File: src/rtl/sync_pkg.sv
// sync_pkg: shared types and constants for the sync pulse generator.
package sync_pkg;

  // Frame generator control states
  typedef enum logic [1:0] {
    S_IDLE     = 2'd0,
    S_RUN      = 2'd1,
    S_STOPPING = 2'd2
  } state_t;

  // Reset-time frame configuration: 1 kHz frame, 1 us pulse at 33 MHz
  localparam int unsigned DEF_PERIOD  = 33000;
  localparam int unsigned DEF_WIDTH   = 33;

  localparam int unsigned FRAME_CNT_W = 16;
  localparam int unsigned BURST_W     = 16;

endpackage

File: src/rtl/sync_channel.sv
// sync_channel: one output bit, high while delay <= phase < delay + width.
module sync_channel #(
  parameter int unsigned CNT_W = 32
) (
  input  logic             CLOCK_33,
  input  logic             rst,
  input  logic             i_en,
  input  logic [CNT_W-1:0] i_phase,
  input  logic [CNT_W-1:0] i_p,
  input  logic [CNT_W-1:0] i_w,
  input  logic [CNT_W-1:0] i_delay,
  output logic             o_sync
);

  logic [CNT_W:0] w_end;
  logic           w_hit;
  logic           r_sync;

  // Pulse window; the end is formed one bit wider so delay + width cannot overflow
  always_comb begin
    w_end = {1'b0, i_delay} + {1'b0, i_w};
    w_hit = (i_delay < i_p) && (i_phase >= i_delay) && ({1'b0, i_phase} < w_end);
  end

  // Registered pulse output
  always_ff @(posedge CLOCK_33 or posedge rst) begin
    if (rst) begin
      r_sync <= 1'b0;
    end else begin
      r_sync <= i_en & w_hit;
    end
  end

  assign o_sync = r_sync;

endmodule

File: src/rtl/sync_pulse_gen.sv
// sync_pulse_gen: periodic frame generator with one programmable pulse per channel.
// Optional feature: define SYNC_BURST_EN to add burst_len/burst_done (auto stop after N frames).
module sync_pulse_gen
  import sync_pkg::*;
#(
  parameter int unsigned N_CH  = 4,
  parameter int unsigned CNT_W = 32
) (
  input  logic                   CLOCK_33,
  input  logic                   rst,
  input  logic                   start,
  input  logic                   stop,
  input  logic                   cfg_load,
  input  logic [CNT_W-1:0]       period,
  input  logic [CNT_W-1:0]       width,
  input  logic [N_CH*CNT_W-1:0]  delay,
`ifdef SYNC_BURST_EN
  input  logic [BURST_W-1:0]     burst_len,
  output logic                   burst_done,
`endif
  output logic [N_CH-1:0]        sync_out,
  output logic                   running,
  output logic [FRAME_CNT_W-1:0] frame_cnt
);

  localparam int unsigned DLY_W = N_CH * CNT_W;

  state_t                 r_state;
  state_t                 w_state_nxt;
  logic                   r_start_q;
  logic                   r_stop_q;
  logic [CNT_W-1:0]       r_phase;
  logic [FRAME_CNT_W-1:0] r_frame_cnt;
  logic                   r_running;

  logic [CNT_W-1:0]       r_per;
  logic [CNT_W-1:0]       r_wid;
  logic [DLY_W-1:0]       r_dly;
  logic [CNT_W-1:0]       r_pend_per;
  logic [CNT_W-1:0]       r_pend_wid;
  logic [DLY_W-1:0]       r_pend_dly;
  logic                   r_pend_vld;

  logic [CNT_W-1:0]       w_p;
  logic [CNT_W-1:0]       w_p_m1;
  logic [CNT_W-1:0]       w_w;
  logic                   w_active;
  logic                   w_wrap;
  logic                   w_burst_hit;
  logic                   w_frame_end;
  logic                   w_ch_en;

`ifdef SYNC_BURST_EN
  logic [BURST_W-1:0]     r_burst_len;
  logic [BURST_W-1:0]     r_pend_burst;
  logic [BURST_W-1:0]     r_burst_cnt;
  logic                   r_burst_done;
`endif

  // Effective period (at least 2) and width (at most P-1), frame wrap detect
  always_comb begin
    w_p      = (r_per < CNT_W'(2)) ? CNT_W'(2) : r_per;
    w_p_m1   = w_p - CNT_W'(1);
    w_w      = (r_wid > w_p_m1) ? w_p_m1 : r_wid;
    w_active = (r_state != S_IDLE);
    w_wrap   = w_active && (r_phase == w_p_m1);
  end

`ifdef SYNC_BURST_EN
  assign w_burst_hit = (r_state == S_RUN) && w_wrap && (r_burst_len != '0) &&
                       (BURST_W'(r_burst_cnt + BURST_W'(1)) == r_burst_len);
`else
  assign w_burst_hit = 1'b0;
`endif

  // Next-state logic; w_frame_end marks the wrap that returns to IDLE
  always_comb begin
    w_state_nxt = r_state;
    w_frame_end = 1'b0;
    case (r_state)
      S_IDLE: begin
        if (r_start_q && !r_stop_q) begin
          w_state_nxt = S_RUN;
        end
      end
      S_RUN: begin
        if (w_burst_hit) begin
          w_state_nxt = S_IDLE;
          w_frame_end = 1'b1;
        end else if (r_stop_q) begin
          w_state_nxt = S_STOPPING;
        end
      end
      S_STOPPING: begin
        if (w_wrap) begin
          w_state_nxt = S_IDLE;
          w_frame_end = 1'b1;
        end
      end
      default: begin
        w_state_nxt = S_IDLE;
      end
    endcase
  end

  assign w_ch_en = w_active & ~w_frame_end;

  // State register
  always_ff @(posedge CLOCK_33 or posedge rst) begin
    if (rst) begin
      r_state <= S_IDLE;
    end else begin
      r_state <= w_state_nxt;
    end
  end

  // Request retiming: the frame starts one edge after the request is seen
  always_ff @(posedge CLOCK_33 or posedge rst) begin
    if (rst) begin
      r_start_q <= 1'b0;
      r_stop_q  <= 1'b0;
    end else begin
      r_start_q <= start;
      r_stop_q  <= stop;
    end
  end

  // Phase counter, completed-frame counter and running flag
  always_ff @(posedge CLOCK_33 or posedge rst) begin
    if (rst) begin
      r_phase     <= '0;
      r_frame_cnt <= '0;
      r_running   <= 1'b0;
    end else begin
      if (!w_active || w_wrap) begin
        r_phase <= '0;
      end else begin
        r_phase <= r_phase + CNT_W'(1);
      end
      if (w_wrap) begin
        r_frame_cnt <= r_frame_cnt + FRAME_CNT_W'(1);
      end
      r_running <= (w_state_nxt != S_IDLE);
    end
  end

  // Shadow/pending configuration: direct load when idle, otherwise only at a frame wrap
  always_ff @(posedge CLOCK_33 or posedge rst) begin
    if (rst) begin
      r_per      <= CNT_W'(DEF_PERIOD);
      r_wid      <= CNT_W'(DEF_WIDTH);
      r_dly      <= '0;
      r_pend_per <= '0;
      r_pend_wid <= '0;
      r_pend_dly <= '0;
      r_pend_vld <= 1'b0;
    end else begin
      if (cfg_load && (!w_active || w_wrap)) begin
        r_per <= period;
        r_wid <= width;
        r_dly <= delay;
      end else if (w_wrap && r_pend_vld) begin
        r_per <= r_pend_per;
        r_wid <= r_pend_wid;
        r_dly <= r_pend_dly;
      end
      if (cfg_load && w_active && !w_wrap) begin
        r_pend_per <= period;
        r_pend_wid <= width;
        r_pend_dly <= delay;
        r_pend_vld <= 1'b1;
      end else if (w_wrap) begin
        r_pend_vld <= 1'b0;
      end
    end
  end

`ifdef SYNC_BURST_EN
  // Burst length shadow, frames-in-run counter and termination pulse
  always_ff @(posedge CLOCK_33 or posedge rst) begin
    if (rst) begin
      r_burst_len  <= '0;
      r_pend_burst <= '0;
      r_burst_cnt  <= '0;
      r_burst_done <= 1'b0;
    end else begin
      if (cfg_load && (!w_active || w_wrap)) begin
        r_burst_len <= burst_len;
      end else if (w_wrap && r_pend_vld) begin
        r_burst_len <= r_pend_burst;
      end
      if (cfg_load && w_active && !w_wrap) begin
        r_pend_burst <= burst_len;
      end
      if (!w_active) begin
        r_burst_cnt <= '0;
      end else if (w_wrap) begin
        r_burst_cnt <= r_burst_cnt + BURST_W'(1);
      end
      r_burst_done <= w_burst_hit;
    end
  end

  assign burst_done = r_burst_done;
`endif

  // One comparator per channel
  for (genvar gi = 0; gi < N_CH; gi++) begin : g_ch
    sync_channel #(
      .CNT_W (CNT_W)
    ) u_ch (
      .CLOCK_33 (CLOCK_33),
      .rst      (rst),
      .i_en     (w_ch_en),
      .i_phase  (r_phase),
      .i_p      (w_p),
      .i_w      (w_w),
      .i_delay  (r_dly[gi*CNT_W +: CNT_W]),
      .o_sync   (sync_out[gi])
    );
  end

  assign running   = r_running;
  assign frame_cnt = r_frame_cnt;

endmodule
File: config.mk
export PLATFORM = ihp-sg13g2
export DESIGN_NAME = sync_pulse_gen
export DESIGN_NICKNAME = d
export VERILOG_FILES = /design/src/rtl/sync_pkg.sv /design/src/rtl/sync_channel.sv /design/src/rtl/sync_pulse_gen.sv
export SDC_FILE = /design/constraint.sdc
export NUM_CORES = 2
export LEC_CHECK = 0
export CORE_MARGIN = 18
export CORE_UTILIZATION = 45
export DETAILED_ROUTE_END_ITERATION = 16
export DONT_BUFFER_PORTS = 1
export GPL_TIMING_DRIVEN = 0
export SYNTH_ARGS = -nofsm -noshare
export SYNTH_HDL_FRONTEND = slang
export SYNTH_SLANG_ARGS = --single-unit
export TNS_END_PERCENT = 20
File: constraint.sdc
create_clock -name CLOCK_33 -period 22.5 [get_ports CLOCK_33]
set_input_delay 1.125 -clock CLOCK_33 [delete_from_list [all_inputs] [get_ports CLOCK_33]]
set_output_delay 1.125 -clock CLOCK_33 [all_outputs]
set_load 0.02 [all_outputs]
==> results.yml <==
run_status:
  status: "finished, final reports clean"
clock_tree:
  cts_setup_buffers: 0
  numClockSinks: 442
  clk_latency_ns: 0.31
  h-tree-depth: 3
  clk_pin_slew_ns: 0.03
  ctsResizeCount: 0
  cts_root_buf: "buf_16"
  cts_tree: "done"
  ctsLongestPathBuffers: 3
  numCtsBuffers: 65
  ctsHoldBuffers: 0
job:
  maxCapViolCount: 0
placement:
  gp_congestion: 0.5585
  dpl.hpwl_mm: 190.1
  io_buffers: 0
worst_hold_path:
  min_delay_path_depth: 1
  hp-class: "reg2reg"
  min_to: "r_state[0]"
  min_from: "r_stop_q"
sta:
  tightest_slew_ns: 0.9511
  finalSetupViolations: 0
  fmax_mhz: 110.9
  finalCritPeriodShare_pct: 40.06
  finalCriticalPeriod_ns: 9.014
  setup_tns_ns: 0
  hold_violations: 0
  fanout_violations: 0
  fin_skew_ns: 0.01051
  rsz0062_at_grt: "no"
  slew_violations: 0
  max-slew-margin-rel_pct: 62.07
logic_synthesis:
  yosys_register_bits: 442
  yosysWarningCount: 1
  syn_nets: 5451
  ys_types: 35
  netlist_area_sq_um: 68180
  postSynthCellCount: 5254
  synthFlopType: "dfrbpq_1"
  syn_avg_cell_area_sq_um: 12.98
  ys_seq_area_share_pct: 31.76
floorplan:
  die_area_sq_um: 180800
  nWellTaps: 0
  die_h_um: 425.2
  rows: 102
  core-area_sq_um: 149900
  io_pins: 218
  die_w_um: 425.2
  start_util_pct: 45.48
critical_path:
  end_kind: "register"
  r2r_end: "g_ch[3].u_ch.o_sync"
  reg2reg_depth: 54
  r2r_setup_slack_ns: 13.49
  slowest_stage: "nor4_1"
  cp.required_ns: 22.64
  crit_buf_inv: 21
  rr_startpoint: "r_per[17]"
  cpPeakStageDelay_ns: 0.42
  cp_common_cell: "buf_1"
  arrival_ns: 9.15
  worstSetupStartpointType: "register"
  cp_max_fo: 8
  crit_family: "buffers and inverters"
  crit_type: "reg2reg"
final_layout:
  drive_gt1_share_pct: 4.039
  syn2layout_area_growth_pct: 8.383
  fin_nets: 5893
  antenna_cells: 0
  nFillCells: 9092
detailed_routing:
  drt_iter0_markers: 3664
  drtAntennaViolNets: 0
  firstDrtPassIters: 5
  routed_via_density: 7.275
  detail_route.wl_per_cell_um: 39.98
  drc: 0
  wirelength_mm: 227.7
  dr_total_vias: 41433
global_routing:
  grt_util_all_layers_pct: 15.70
  gr-total-overflow: 0
  grt_pass1_wl_mm: 319.3
  antenna_found_initial: 0
  grt_pass1_vias: 38534
  grt_max_degree: 9
## layout make-up
class,instances,area (sq um),share of cell area (%)
multi-input combinational,3939,39920,54.03
sequential,442,21650,29.30
buffer,657,5425,7.342
clock buffer,66,2994,4.051
timing repair buffer,375,2722,3.683
inverter,216,1178,1.594
## worst register-to-register path: cells and delay by family (launching register included)
family | cells | stage delay [ns]
AOI/OAI and AO/OA | 14 | 2.44
buffers and inverters | 21 | 3.24
DFF | 1 | 0.17
xor gates and xnor gates | 1 | 0.09
muxes | 1 | 0.13
and+or+nand+nor | 17 | 2.79
## synthesized netlist by cell type (110+ instances only)
| cell | instances | area (sq um) |
|---|---|---|
| nor2_1 | 696 | 5051 |
| dfrbpq_1 | 442 | 21650 |
| o21ai_1 | 388 | 3520 |
| mux2_1 | 208 | 3774 |
| nand4_1 | 110 | 1198 |
| inv_1 | 215 | 1170 |
| xnor2_1 | 300 | 4355 |
| a21oi_1 | 619 | 5616 |
| buf_1 | 524 | 3803 |
| nand2_1 | 369 | 2678 |
| nor3_1 | 148 | 1343 |
| a221oi_1 | 128 | 1858 |
| nand3_1 | 196 | 1778 |
## kinds of logic after synthesis
group                  count (synthesis)  share of synthesized area, %
AO/OA/AOI/OAI                       1321                         19.33
XOR/XNOR                             361                         7.686
buffers and inverters                873                         9.685
multiplexers                         208                         5.536
flip-flops                           442                         31.76
AND/OR/NAND/NOR                     2049                         26.00
## stage by stage
| stage | hold slack (ns) | setup slack [ns] | utilization, % | cell area (sq um) | cells |
|---|---|---|---|---|---|
| after floorplan | 0.2435 | 13.74 | - | 68180 | 5254 |
| after global placement | 0.2502 | 10.12 | 45.48 | 68180 | 5254 |
| after detailed placement | 0.2538 | 13.80 | 47.30 | 70900 | 5629 |
| after CTS | 0.2609 | 13.73 | 49.29 | 73890 | 5695 |
| after global routing | 0.2749 | 12.96 | 49.29 | 73890 | 5695 |
| final | 0.2634 | 13.49 | 49.29 | 73890 | 5695 |
## registers in the layout (all words and copies together), names as in the netlist
| register | count |
|---|---|
| r_dly | 128 |
| frame_cnt | 16 |
| r_stop_q | 1 |
| r_pend_vld | 1 |
| r_per | 32 |
| r_start_q | 1 |
| r_pend_per | 32 |
| r_phase | 32 |
| r_state | 2 |
| g_ch.u_ch.o_sync | 4 |
| r_pend_dly | 128 |
| running | 1 |
| r_wid | 32 |
| r_pend_wid | 32 |
## worst max path at each step
stage | from | endpoint | slack [ns] | depth (start not counted)
6_report | r_per[17] | g_ch[3].u_ch.o_sync | 13.49 | 54
5_1_grt | r_per[17] | g_ch[3].u_ch.o_sync | 12.96 | 54
4_1_cts | r_per[12] | g_ch[3].u_ch.o_sync | 13.73 | 54
3_5_place_dp | r_per[12] | g_ch[3].u_ch.o_sync | 13.80 | 54
3_3_place_gp | rst | r_dly[46] | 10.12 | 1
2_1_floorplan | rst | frame_cnt[0] | 13.74 | 1
## per-layer routing
metal / global-route usage, % / vias to the layer above / routed length [um]
Metal1: - / 19213 / -
Metal2: 34.47 / 19608 / 95350
Metal3: 27.12 / 2479 / 108800
Metal4: 1.515 / 133 / 21020
Metal5: 0.4192 / - / 2545
## cells in the final DEF, fill, tap and decap left out, types with 41 or more instances in the layout
master	count
nand2b_1	85
nor3_1	148
and2_1	87
nand4_1	110
a22oi_1	102
buf_1	899
mux2_1	208
o21ai_1	388
nor2_1	696
nand2_1	369
xor2_1	61
buf_16	66
a221oi_1	128
nor2b_1	97
inv_1	215
nor4_1	81
a21o_1	78
a21oi_1	619
nand3_1	196
or2_1	41
buf_2	80
dfrbpq_1	442
xnor2_1	300
Power is left out: the tool's default activity adds up to more than one toggle a clock period on the data nets, which glitch-free logic cannot reach.
